## src/rtl/keypad_digit_entry.sv

```systemverilog
// Debounced keypad digit capture into a 4-digit BCD MM:SS entry buffer.
// Optional: define LEADING_ZERO_SKIP_EN to discard a 0 entered as the first digit.
module keypad_digit_entry #(
    parameter int unsigned DEBOUNCE_CYCLES = 4,
    parameter int unsigned DB_WIDTH        = 8
) (
    input  logic        clk,
    input  logic        rst,
    input  logic        enablen,
    input  logic [3:0]  D,
    input  logic        all_off,
    input  logic        clear,
    output logic [15:0] time_bcd,
    output logic [2:0]  entry_count,
    output logic        entry_full,
    output logic        digit_valid,
    output logic [3:0]  digit_out,
    output logic        key_held
);

    typedef enum logic [1:0] {
        IDLE,
        PRESS_WAIT,
        PRESSED,
        REL_WAIT
    } state_t;

    localparam logic [DB_WIDTH-1:0] DB_LAST    = DB_WIDTH'(DEBOUNCE_CYCLES);
    localparam bit                  SINGLE_CYC = (DEBOUNCE_CYCLES == 1);

    state_t              state;
    logic [DB_WIDTH-1:0] cnt;
    logic [DB_WIDTH-1:0] cnt_inc;
    logic [3:0]          cand;
    logic                accept;
    logic                skip;
    logic                shift;

    assign cnt_inc = cnt + DB_WIDTH'(1);

    // The accepted digit always equals the live D: in PRESS_WAIT acceptance
    // requires D == cand, and the single-cycle case accepts straight from IDLE.
    always_comb begin
        accept = 1'b0;
        if (!enablen && !clear && !all_off) begin
            if (state == IDLE)
                accept = SINGLE_CYC;
            else if (state == PRESS_WAIT)
                accept = (D == cand) && (cnt_inc == DB_LAST);
        end
    end

`ifdef LEADING_ZERO_SKIP_EN
    assign skip = (D == 4'd0) && (entry_count == 3'd0);
`else
    assign skip = 1'b0;
`endif

    assign shift = accept && !entry_full && !skip;

    always_ff @(posedge clk or posedge rst) begin
        if (rst) begin
            state    <= IDLE;
            cnt      <= '0;
            cand     <= '0;
            key_held <= 1'b0;
        end else if (enablen) begin
            state    <= IDLE;
            cnt      <= '0;
            key_held <= 1'b0;
        end else if (clear) begin
            cnt <= '0;
            if (!all_off) begin
                state    <= PRESSED;
                key_held <= 1'b1;
            end else begin
                state    <= IDLE;
                key_held <= 1'b0;
            end
        end else begin
            case (state)
                IDLE: begin
                    if (!all_off) begin
                        cand <= D;
                        if (SINGLE_CYC) begin
                            state    <= PRESSED;
                            cnt      <= '0;
                            key_held <= 1'b1;
                        end else begin
                            state <= PRESS_WAIT;
                            cnt   <= DB_WIDTH'(1);
                        end
                    end
                end
                PRESS_WAIT: begin
                    if (all_off) begin
                        state <= IDLE;
                        cnt   <= '0;
                    end else if (D != cand) begin
                        cand <= D;
                        cnt  <= DB_WIDTH'(1);
                    end else if (cnt_inc == DB_LAST) begin
                        state    <= PRESSED;
                        cnt      <= '0;
                        key_held <= 1'b1;
                    end else begin
                        cnt <= cnt_inc;
                    end
                end
                PRESSED: begin
                    if (all_off) begin
                        if (SINGLE_CYC) begin
                            state    <= IDLE;
                            cnt      <= '0;
                            key_held <= 1'b0;
                        end else begin
                            state <= REL_WAIT;
                            cnt   <= DB_WIDTH'(1);
                        end
                    end
                end
                REL_WAIT: begin
                    if (!all_off) begin
                        state <= PRESSED;
                        cnt   <= '0;
                    end else if (cnt_inc == DB_LAST) begin
                        state    <= IDLE;
                        cnt      <= '0;
                        key_held <= 1'b0;
                    end else begin
                        cnt <= cnt_inc;
                    end
                end
                default: begin
                    state    <= IDLE;
                    cnt      <= '0;
                    key_held <= 1'b0;
                end
            endcase
        end
    end

    always_ff @(posedge clk or posedge rst) begin
        if (rst) begin
            time_bcd    <= '0;
            entry_count <= '0;
            entry_full  <= 1'b0;
            digit_valid <= 1'b0;
            digit_out   <= '0;
        end else begin
            digit_valid <= 1'b0;
            if (clear) begin
                time_bcd    <= '0;
                entry_count <= '0;
                entry_full  <= 1'b0;
            end else if (shift) begin
                time_bcd    <= {time_bcd[11:0], D};
                entry_count <= entry_count + 3'd1;
                entry_full  <= (entry_count == 3'd3);
                digit_out   <= D;
                digit_valid <= 1'b1;
            end
        end
    end

endmodule

```

## config.mk

```make
export PLATFORM = ihp-sg13g2
export DESIGN_NAME = keypad_digit_entry
export DESIGN_NICKNAME = d
export VERILOG_FILES = /design/src/rtl/keypad_digit_entry.sv
export SDC_FILE = /design/constraint.sdc
export NUM_CORES = 1
export LEC_CHECK = 0
export BUFFER_PORTS_ARGS = -buffer_cell sg13g2_buf_2
export CORE_UTILIZATION = 52
export CTS_BUF_LIST = sg13g2_buf_16
export CTS_CLUSTER_SIZE = 5
export DETAILED_ROUTE_END_ITERATION = 16
export GPL_ROUTABILITY_DRIVEN = 0
export PLACE_DENSITY = 0.76
export SYNTH_ARGS = -nofsm -noshare
export SYNTH_HDL_FRONTEND = slang
export SYNTH_SLANG_ARGS = --single-unit
```

## constraint.sdc

```tcl
create_clock -name clk -period 1.67 [get_ports clk]
set_input_delay 0.0835 -clock clk [delete_from_list [all_inputs] [get_ports clk]]
set_output_delay 0.0835 -clock clk [all_outputs]
set_load 0.01 [all_outputs]
```

---- After elaboration in Yosys (flattened, before gate mapping) ----
Index checks and enable logic that the tools add are counted.
storage, ports and cells
  flip-flop bits (word level) ............. 40
  latch bits .............................. 0
  memory bits (writable) .................. 0
  ROM bits ................................ 0
  output and inout bits ................... 26
  logic and storage cells ................. 94
  memories ................................ 0
operators by class
  $add $sub $neg .......................... 2
  multiply operators ...................... 0
  div/mod/pow operators ................... 0
  order comparisons ....................... 0
  eq/ne operators ......................... 20
  shift-type cells ........................ 0
  mux-type cells .......................... 44
  bitwise operators ....................... 2
  reductions and logical operators ........ 17
operators with widths
  operator             number
  $mux 8               8
  $mux 16              2
  $pmux 8 s4           1
  $ne 4x4->1 const B   6
  $mux 2               10
  $mux 1               15
  $mux 4               3
  $reduce_and 6->1     2
  $ne 5x5->1 const B   2
  $add 8x1->8 const B  1
  $eq 8x3->1 const B   1
  $pmux 2 s4           1
  $pmux 4 s2           1
  $mux 3               2
  $ne 5x4->1 const B   1
  $reduce_and 5->1     1
  $eq 2x2->1 const B   2
  $eq 4x4->1           1
  $logic_and 1x1->1    4
  $logic_not 1->1      4
  $ne 2x2->1 const B   2
  $ne 4x3->1 const B   1
  $ne 4x4->1           1
  $reduce_and 2->1     2
  9 further kinds      11

---- Logic depth before layout (Yosys ltp) ----
Gate-level depths: netlist of the first run.
  word-level depth ........................ 9
  mapped depth ............................ 9

---- Least setup slack after synthesis of the first run ----
OpenSTA, ideal clock, no wires.
  kind .................................... flip-flop to flip-flop
  start ................................... reg cand[2]
  end ..................................... reg entry_count[2]
  library setup time ...................... 0.118 ns
  arrival ................................. 1.077 ns
  data required time ...................... 1.552 ns
  path slack .............................. 0.475 ns
  stages on the path, launching flop included .. 7
  buffers on the path ..................... 1
  period minus slack after synthesis ...... 1.195 ns
  cells stage by stage .................... dfrbpq_1 > xor2_1 > nor4_2 > and4_1 > buf_2 > nand3_1 > mux2_1
on the way
  cells in the longest elaborated chain, start to end .. 7
RTL lines
  what                                RTL line  source
  start: declaration                  34        logic [3:0] cand;
  start signal: assignment            65        cand <= '0;
  start signal: assignment            84        cand <= D;
  start signal: assignment            100       cand <= D;
  $eq 4x4->1                          49        accept = (D == cand) && (cnt_inc == DB_LAST);
  $logic_and 1x1->1                   49
  $mux 1                              48        else if (state == PRESS_WAIT)
  $mux 1                              46        if (state == IDLE)
  $mux 1                              45        if (!enablen && !clear && !all_off) begin
  $logic_and 1x1->1                   59        assign shift = accept && !entry_full && !skip;
  $reduce_bool 2->1 (no source line)  --
  end signal: assignment              158       entry_count <= entry_count + 3'd1;
  end: declaration                    14        output logic [2:0] entry_count,
Every way passes these cells.
A chain may end at the register's enable or synchronous reset.

---- Worst setup path in the final report of the first run ----
  start ................................... reg cnt[4]
  end ..................................... reg time_bcd[1]
on the way
  cells in the longest elaborated chain, start to end .. 8
RTL lines
  what                                RTL line  source
  start: declaration                  32        logic [DB_WIDTH-1:0] cnt;
  start signal: assignment            107       cnt <= cnt_inc;
  start signal: assignment            131       cnt <= cnt_inc;
  $add 8x1->8                         39        assign cnt_inc = cnt + DB_WIDTH'(1);
  $eq 8x3->1                          49
  $logic_and 1x1->1                   49
  $mux 1                              48
  $mux 1                              46
  $mux 1                              45
  $logic_and 1x1->1                   59
  $reduce_bool 2->1 (no source line)  --
  end signal: assignment              157       time_bcd <= {time_bcd[11:0], D};
  end: declaration                    13        output logic [15:0] time_bcd,
Every way passes these cells.

==> results of run 1 <==
[layout by cell type (no fill, tap or decap), drive strengths merged]
master / count
buf: 63
dfrbpq: 40
nand2: 24
o21ai: 21
nand2b: 21
nor2: 15
a21oi: 11
xor2: 10
inv: 8
mux2: 7
nor2b: 6
nand4: 4
nor4: 3
and2: 3
nand3: 3
and4: 2
and3: 2
or2: 2
a21o: 2
a221oi: 2
xnor2: 2
nor3: 1
[routing by layer]
metal   wire length, um  share of wire (%)  vias to the layer above
Metal1                -                  -                      802
Metal2             3240                 56                      639
Metal3             2510                 43                       14
Metal4               54               0.93                        0
Metal5                0                  0                        -
[stage by stage]
stage | cell area [sq um] | setup slack (ns) | total power, mW | instances
2_1_floorplan | 3550 | 0.475 | 1.41 | 199
3_3_place_gp | 3880 | 0.280 | 1.44 | 243
3_5_place_dp | 3880 | 0.239 | 1.44 | 243
4_1_cts | 4280 | 0.223 | 2.52 | 252
5_1_grt | 4280 | 0.0664 | 2.58 | 252
6_report | 4280 | 0.219 | 2.51 | 252
[worst paths after layout]
| check | cells past startpoint | to | from | slack (ns) |
|---|---|---|---|---|
| max | 7 | time_bcd[1] | cnt[4] | 0.22 |
| min | 2 | state[1] | enablen | 0.10 |
| max reg2reg | 7 | time_bcd[1] | cnt[4] | 0.22 |
| min reg2reg | 2 | time_bcd[5] | time_bcd[1] | 0.29 |
| max in group asynchronous | 4 | entry_count[2] | rst | 0.91 |
| min in group asynchronous | 2 | time_bcd[3] | rst | 0.25 |
[state kept, by name, indices dropped and copies added (netlist names)]
signal / flops
time_bcd: 16
cnt: 8
cand: 4
digit_out: 4
entry_count: 3
state: 2
digit_valid: 1
entry_full: 1
key_held: 1
[layout make-up]
class	count	area share, %
clock buffer	9	9.53
multi-input combinational	141	33.1
sequential	40	45.7
inverter	8	1.02
timing repair buffer	54	10.6
[critical path: cells and delay by family (launching register included)]
family	cells	cell delay [ns]
compound gates	1	0.07
buf+inv	2	0.30
flops	1	0.22
simple gates	4	0.74
[cell families after synthesis]
group                  after synthesis
AO/OA/AOI/OAI                       36
XOR/XNOR                            12
AND/OR/NAND/NOR                     86
multiplexers                         7
buffers and inverters               18
flip-flops                          40
[where the power goes]
group          switching, mW  internal [mW]
combinational         0.0538         0.0483
clock                  0.299          0.781
sequential            0.0137           1.32
total                  0.367           2.15
==> results.sh, run 1 <==
export IMPL_hold_class="in -> reg"
export IMPL_fanout_violations=0
export IMPL_synth_compound_area_share_pct=9.70
export IMPL_slew_headroom_pct=83.9
export IMPL_grt_use_total_pct=6.35
export IMPL_yosysSeqAreaShare_pct=55.2
export IMPL_synth_comb_area_leader="simple AND/OR/NAND/NOR gates"
export IMPL_insertion_delay_ns=0.16
export IMPL_num_rows=21
export IMPL_grt_pass1_vias=1549
export IMPL_path_class="reg -> reg"
export IMPL_slew_viol_final=0
export IMPL_start_util_pct=54.5
export IMPL_yosys_area_share_simple_pct=21.8
export IMPL_htree_levels=3
export IMPL_cts_buffer_depth=2
export IMPL_tightest_slew_ns=0.404
export IMPL_syn_nets=208
export IMPL_antenna_cells=0
export IMPL_rsz0062_at_grt="no"
export IMPL_wire_per_inst_um=23.0
export IMPL_yosysMostFrequentCell="dfrbpq_1"
export IMPL_crit_path_cell_trace="nor4_2 -> and4_1 -> and4_1 -> buf_1 -> buf_1 -> nand2_1 -> a21oi_1"
export IMPL_netlist_area_sq_um=3550
export IMPL_worst_path_max_fanout=7
export IMPL_cp_start_kind="flip-flop"
export IMPL_crit_path_end_kind="flip-flop"
export IMPL_fp_dieH_um=118
export IMPL_synth_top_cell_area_share_pct=55.2
export IMPL_worstPathArrival_ns=1.48
export IMPL_drive_gt1_share_pct=18.3
export IMPL_p_leak_nw=172
export IMPL_max_cap_violations=0
export IMPL_drt_pass1_iter_count=4
export IMPL_metal3_usage_pct=9.57
export IMPL_hpwl_um=4340
export IMPL_powerDensity_nw_per_um2=587
export IMPL_synth_seq_cells=40
export IMPL_synth_warnings=1
export IMPL_synthCells=199
export IMPL_tap_cells=0
export IMPL_cp_required_ns=1.70
export IMPL_cts_hold_fix_buffers=0
export IMPL_fp_dieW_um=118
export IMPL_slowest_delay_ns=0.24
export IMPL_synth_commonest_cells="40 x dfrbpq_1, 24 x nand2_1, 21 x nand2b_1, 21 x o21ai_1, 15 x nor2_1"
export IMPL_cts_setup_buffers=0
export IMPL_fmax_mhz=689
export IMPL_hold_viol=0
export IMPL_postCtsResizedCells=0
export IMPL_synthTopCellsByArea="dfrbpq_1 55%, nand2b_1 5.4%, o21ai_1 5.4%"
export IMPL_cts_root_buf="buf_16"
export IMPL_viasPerCell=5.77
export IMPL_synth_top_area_cell="dfrbpq_1"
export IMPL_clock_skew_ns=0.00239
export IMPL_grt_util_metal2_pct=16.7
export IMPL_grt_first_pass_wirelength_um=9590
export IMPL_grt_max_degree=9
export IMPL_seq_area_sq_um=1960
export IMPL_multi_input_area_sq_um=1420
export IMPL_synth_mux_area_share_pct=3.58
export IMPL_clk_pin_slew_ns=0.02
export IMPL_wirelength_um=5800
export IMPL_ir_drop_v=0.00712
export IMPL_setup_viol=0
export IMPL_core_sq_um=6520
export IMPL_drcViolationCount=0
export IMPL_drtIter0Drc=39
export IMPL_nets=263
export IMPL_utilization_pct=65.7
export IMPL_yosysUniqueCellTypes=25
export IMPL_synth_area_per_cell_sq_um=17.9
export IMPL_period_needed_ns=1.45
export IMPL_cts_tree="built"
export IMPL_hold_slack_ns=0.101
export IMPL_cp_slowest_cell="and4_1"
export IMPL_antenna_found_initial=0
export IMPL_io_pin_count=35
export IMPL_vias=1455
export IMPL_cts_sinks=40
export IMPL_die_area_sq_um=13800
export IMPL_grt_overflow=0
export IMPL_gr_max_usage_layer="Metal2"
export IMPL_metal4_usage_pct=0
export IMPL_area_growth_pct=20.6
export IMPL_cts_inserted_buffers=9
export IMPL_io_buffers=34
export IMPL_fillers=302
export IMPL_synthXorXnorAreaFrac_pct=4.90
export IMPL_postRouteAntennaNets=0
export IMPL_fin_crit_sh_pct=86.9
export IMPL_outcome="finished clean"
export IMPL_fin_setup_tns_ns=0
export IMPL_synthFlopType="dfrbpq_1"
Power figures use the tool's default switching activity.
==> run 2, diff against run 1 <==
--- a/config.mk
+++ b/config.mk
@@ -11,6 +11,7 @@
 export CTS_CLUSTER_SIZE = 5
 export DETAILED_ROUTE_END_ITERATION = 16
 export GPL_ROUTABILITY_DRIVEN = 0
+export HOLD_SLACK_MARGIN = 0.15
 export PLACE_DENSITY = 0.76
 export SYNTH_ARGS = -nofsm -noshare
 export SYNTH_HDL_FRONTEND = slang
==> run 2 against run 1 <==
Flip-flop and latch count stayed put. Count of clock-buffer cells in the layout is the same. Sequential power hardly changed. Sequential share of layout area is 0.86 points lower. Hold slack gained 0.069 ns. First-iteration DRC count is 2.6% lower. Critical endpoint unchanged. Largest power group unchanged.
==> results.sh, run 2 (synthesis gave the netlist of run 1 again) <==
export IMPL_outcome="finished clean"
export IMPL_tightest_slew_ns=0.404
export IMPL_cts_root_buf="buf_16"
export IMPL_cts_buffer_depth=2
export IMPL_hold_viol=0
export IMPL_viasPerCell=5.83
export IMPL_worstPathArrival_ns=1.55
export IMPL_period_needed_ns=1.52
export IMPL_wirelength_um=5880
export IMPL_fp_dieW_um=118
export IMPL_slowest_delay_ns=0.36
export IMPL_slew_headroom_pct=83.9
export IMPL_drcViolationCount=0
export IMPL_htree_levels=3
export IMPL_worst_path_max_fanout=7
export IMPL_reg_top3="time_bcd: 16 flops, cnt: 8 flops"
export IMPL_grt_overflow=0
export IMPL_rsz0062_at_grt="no"
export IMPL_postRouteAntennaNets=0
export IMPL_layout_setup_ws_ns=0.151
export IMPL_cts_tree="built"
export IMPL_grt_first_pass_wirelength_um=9680
export IMPL_cts_hold_fix_buffers=5
export IMPL_layout_common_cells="40 x dfrbpq_1, 34 x buf_2, 24 x nand2_1"
export IMPL_fanout_violations=0
export IMPL_cp_required_ns=1.70
export IMPL_max_cap_violations=0
export IMPL_cp_common_cell="buf_1"
export IMPL_final_common_cell="dfrbpq_1"
export IMPL_drtIter0Drc=38
export IMPL_io_buffers=34
export IMPL_fmax_mhz=658
export IMPL_fin_setup_tns_ns=0
export IMPL_nets=268
export IMPL_cts_setup_buffers=0
export IMPL_drive_gt1_share_pct=17.9
export IMPL_slew_viol_final=0
export IMPL_drt_pass1_iter_count=4
export IMPL_pre_cts_ws_ns=0.239
export IMPL_cp_start_kind="input pin"
export IMPL_start_util_pct=54.5
export IMPL_multi_input_area_sq_um=1420
export IMPL_fp_dieH_um=118
export IMPL_postCtsResizedCells=0
export IMPL_powerDensity_nw_per_um2=577
export IMPL_clock_skew_ns=0.00227
export IMPL_fin_crit_sh_pct=91.0
export IMPL_io_pin_count=35
export IMPL_cts_sinks=40
export IMPL_seq_area_sq_um=1960
export IMPL_fillers=290
export IMPL_grt_max_degree=9
export IMPL_grt_use_total_pct=6.41
export IMPL_die_area_sq_um=13800
export IMPL_core_sq_um=6520
export IMPL_largest_register="time_bcd"
export IMPL_critPathTopFamily="buffers and inverters"
export IMPL_vias=1499
export IMPL_antenna_cells=0
export IMPL_cp_slowest_cell="dlygate4sd3_1"
export IMPL_hold_class="in -> reg"
export IMPL_hpwl_um=4340
export IMPL_ir_drop_v=0.00712
export IMPL_largest_reg_flops=16
export IMPL_area_growth_pct=22.9
export IMPL_crit_path_cell_trace="dlygate4sd3_1 -> buf_2 -> xor2_1 -> nor4_2 -> and4_1 -> buf_1 -> buf_1 -> nand2_1 -> a21oi_1"
export IMPL_insertion_delay_ns=0.16
export IMPL_clk_pin_slew_ns=0.02
export IMPL_crit_path_end_kind="flip-flop"
export IMPL_setup_viol=0
export IMPL_wire_per_inst_um=22.9
export IMPL_path_buf_inv=4
export IMPL_path_class="in -> reg"
export IMPL_tap_cells=0
export IMPL_cts_inserted_buffers=9
export IMPL_grt_pass1_vias=1561
export IMPL_antenna_found_initial=0
export IMPL_num_rows=21
export IMPL_p_leak_nw=170
-- run 2: final timing paths --
check                       startpoint        endpoint  slack, ns  depth (start not counted)
min in group asynchronous          rst     time_bcd[1]       0.25                          2
min                              clear        state[0]       0.17                          3
min reg2reg                time_bcd[1]     time_bcd[5]       0.29                          2
max                               D[1]     time_bcd[1]       0.15                          9
max reg2reg                     cnt[4]     time_bcd[1]       0.22                          7
max in group asynchronous          rst  entry_count[2]       0.90                          4
-- run 2: area by class of cell --
cell class / count / area share [%]
sequential: 40 / 44.9
multi-input combinational: 141 / 32.5
timing repair buffer: 59 / 12.3
clock buffer: 9 / 9.35
inverter: 8 / 0.998
-- run 2: through the flow --
stage                     util [%]  total power [mW]  hold WS (ns)  instance area (sq um)  std cells
after floorplan                  -              1.41         0.139                   3550        199
after global placement        59.5              1.44         0.252                   3880        243
after detailed placement      59.5              1.44         0.254                   3880        243
after CTS                     67.0              2.53         0.164                   4370        257
after global routing          67.0              2.58         0.188                   4370        257
final                         67.0              2.52         0.169                   4370        257
-- run 2: layer usage --
metal	vias up	routed length, um	GRT usage [%]
Metal1	812	-	-
Metal2	669	3320	17.0
Metal3	18	2510	9.60
Metal4	0	46	0
Metal5	-	0	0
-- run 2: tightest hold or removal path, cell delays in order --
cell and delay (ns):
buf_2 0.05, or2_1 0.11, a21oi_1 0.04
-- run 2: report_power, final --
group / internal, mW / switching, mW
registers: 1.32 / 0.0136
clock network: 0.781 / 0.299
logic: 0.0545 / 0.0549
total: 2.15 / 0.368
==> run 3, diff against run 2 <==
--- a/config.mk
+++ b/config.mk
@@ -6,6 +6,7 @@
 export NUM_CORES = 1
 export LEC_CHECK = 0
 export BUFFER_PORTS_ARGS = -buffer_cell sg13g2_buf_2
+export CORE_ASPECT_RATIO = 1.1
 export CORE_UTILIZATION = 52
 export CTS_BUF_LIST = sg13g2_buf_16
 export CTS_CLUSTER_SIZE = 5
==> run 3 against run 2 <==
Critical path depth decreased by 1. Via count is 2.0% lower. Clock skew shrank 0.00072 ns. Wire length shrank 3.8%. First-iteration DRC count rose by 100%. Clock power about the same. Count of clock-buffer cells in the layout did not move. Flip-flop and latch count unchanged. Die area barely moved. Maximum frequency grew 3.8%. Largest cell class unchanged.
==> results.sh, run 3 (synthesis gave the netlist of run 1 again) <==
export IMPL_crit_path_end_kind="flip-flop"
export IMPL_cp_required_ns=1.70
export IMPL_cts_tree="built"
export IMPL_reg2reg_slack_ns=0.26
export IMPL_fin_area_sq_um=4380
export IMPL_reg2reg_to="time_bcd[3]"
export IMPL_fin_crit_sh_pct=87.6
export IMPL_cts_hold_fix_buffers=6
export IMPL_antenna_found_initial=0
export IMPL_utilization_pct=67.3
export IMPL_io_buffers=34
export IMPL_wire_per_inst_um=21.9
export IMPL_outcome="finished clean"
export IMPL_viasPerCell=5.69
export IMPL_grt_use_total_pct=6.28
export IMPL_tap_cells=0
export IMPL_p_sw_uw=353
export IMPL_antenna_cells=0
export IMPL_io_pin_count=35
export IMPL_fanout_violations=0
export IMPL_cts_inserted_buffers=9
export IMPL_reg_top3="time_bcd: 16 flops, cnt: 8 flops"
export IMPL_cts_buffer_depth=2
export IMPL_wirelength_um=5650
export IMPL_crit_end="time_bcd[3]"
export IMPL_drive_gt1_share_pct=17.8
export IMPL_grt_pass1_vias=1561
export IMPL_power_frac_comb_pct=4.4
export IMPL_fmax_mhz=683
export IMPL_cts_root_buf="buf_16"
export IMPL_drcViolationCount=0
export IMPL_clock_skew_ns=0.00154
export IMPL_grt_first_pass_wirelength_um=9390
export IMPL_num_rows=22
export IMPL_final_common_cell="dfrbpq_1"
export IMPL_setup_viol=0
export IMPL_hold_class="in -> async"
export IMPL_worst_path_max_fanout=7
export IMPL_sequentialPowerShare_pct=53.0
export IMPL_period_needed_ns=1.46
export IMPL_dpl_instance_area_sq_um=3880
export IMPL_grt_max_degree=9
export IMPL_postRouteAntennaNets=0
export IMPL_ir_drop_v=0.00691
export IMPL_grt_overflow=0
export IMPL_layout_common_cells="40 x dfrbpq_1, 34 x buf_2, 24 x nand2_1"
export IMPL_postCtsResizedCells=0
export IMPL_fp_dieW_um=114
export IMPL_largest_reg_flops=16
export IMPL_cp_start_kind="input pin"
export IMPL_cts_sinks=40
export IMPL_die_area_sq_um=13800
export IMPL_powerDensity_nw_per_um2=572
export IMPL_vias=1469
export IMPL_core_sq_um=6510
export IMPL_max_cap_violations=0
export IMPL_timing_rr_start="cnt[4]"
export IMPL_drtIter0Drc=76
export IMPL_worstPathArrival_ns=1.49
export IMPL_clkPwrFrac_pct=42.6
export IMPL_insertion_delay_ns=0.16
export IMPL_slew_viol_final=0
export IMPL_fin_setup_tns_ns=0
export IMPL_cts_setup_buffers=0
export IMPL_critical_path_startpoint="D[1]"
export IMPL_hold_viol=0
export IMPL_htree_levels=3
export IMPL_slew_headroom_pct=86.3
export IMPL_nets=269
export IMPL_swShare_pct=14.1
export IMPL_start_util_pct=54.6
export IMPL_clk_pin_slew_ns=0.02
export IMPL_hpwl_um=4260
export IMPL_hold_slack_ns=0.185
export IMPL_rr_worst_depth=6
export IMPL_tightest_slew_ns=0.342
export IMPL_drt_pass1_iter_count=3
export IMPL_largest_register="time_bcd"
export IMPL_rsz0062_at_grt="no"
export IMPL_power_internal_mw=2.15
export IMPL_path_class="in -> reg"
export IMPL_fp_dieH_um=122
export IMPL_area_growth_pct=23.3
export IMPL_p_leak_nw=163
run 3: changes by cell type in the layout (fill, tap and decap cells not counted):
cell,before,now
dlygate4sd3_1,5,6
run 3: metrics by stage:
step,instances,setup WS [ns],power (mW)
after floorplan,199,0.475,1.41
after global placement,243,0.352,1.44
after detailed placement,243,0.287,1.44
after CTS,258,0.199,2.52
after global routing,258,0.0551,2.58
final,258,0.206,2.51
run 3: layout make-up:
cell class | instances | area, sq um
multi-input combinational | 141 | 1420
timing repair buffer | 60 | 552
inverter | 8 | 43.5
clock buffer | 9 | 408
fill | 317 | 2120
sequential | 40 | 1960
run 3: power by group through the flow:
stage          clock, mW  combinational, mW  sequential [mW]
2_1_floorplan          0             0.0723             1.34
3_3_place_gp           0              0.100             1.34
3_5_place_dp           0              0.101             1.34
4_1_cts             1.08              0.110             1.33
5_1_grt             1.12              0.122             1.33
6_report            1.07              0.110             1.33
run 3: worst min-delay path by stage:
stage	from	end	slack, ns	depth (start not counted)
detailed placement	clear	entry_count[1]	0.24	2
finish	rst	state[0]	0.18	2
global route	rst	state[0]	0.20	2
floorplan	enablen	state[1]	0.14	1
global placement	clear	entry_count[1]	0.24	2
CTS	rst	state[0]	0.18	2
run 3: layer usage:
layer	wire length [um]	GRT usage (%)	part of all wire, %	vias to the layer above
Metal4	48	0	0.85	0
Metal1	-	-	-	818
Metal3	2380	9.52	42	10
Metal2	3220	16.4	57	641
Metal5	0	0	0	-
run 3: critical path: stages:
cell and delay [ns]:
dlygate4sd3_1 0.36, buf_2 0.10, xor2_1 0.11, nor4_2 0.17
and4_1 0.28, buf_1 0.18, nand2_1 0.12, a21oi_1 0.09
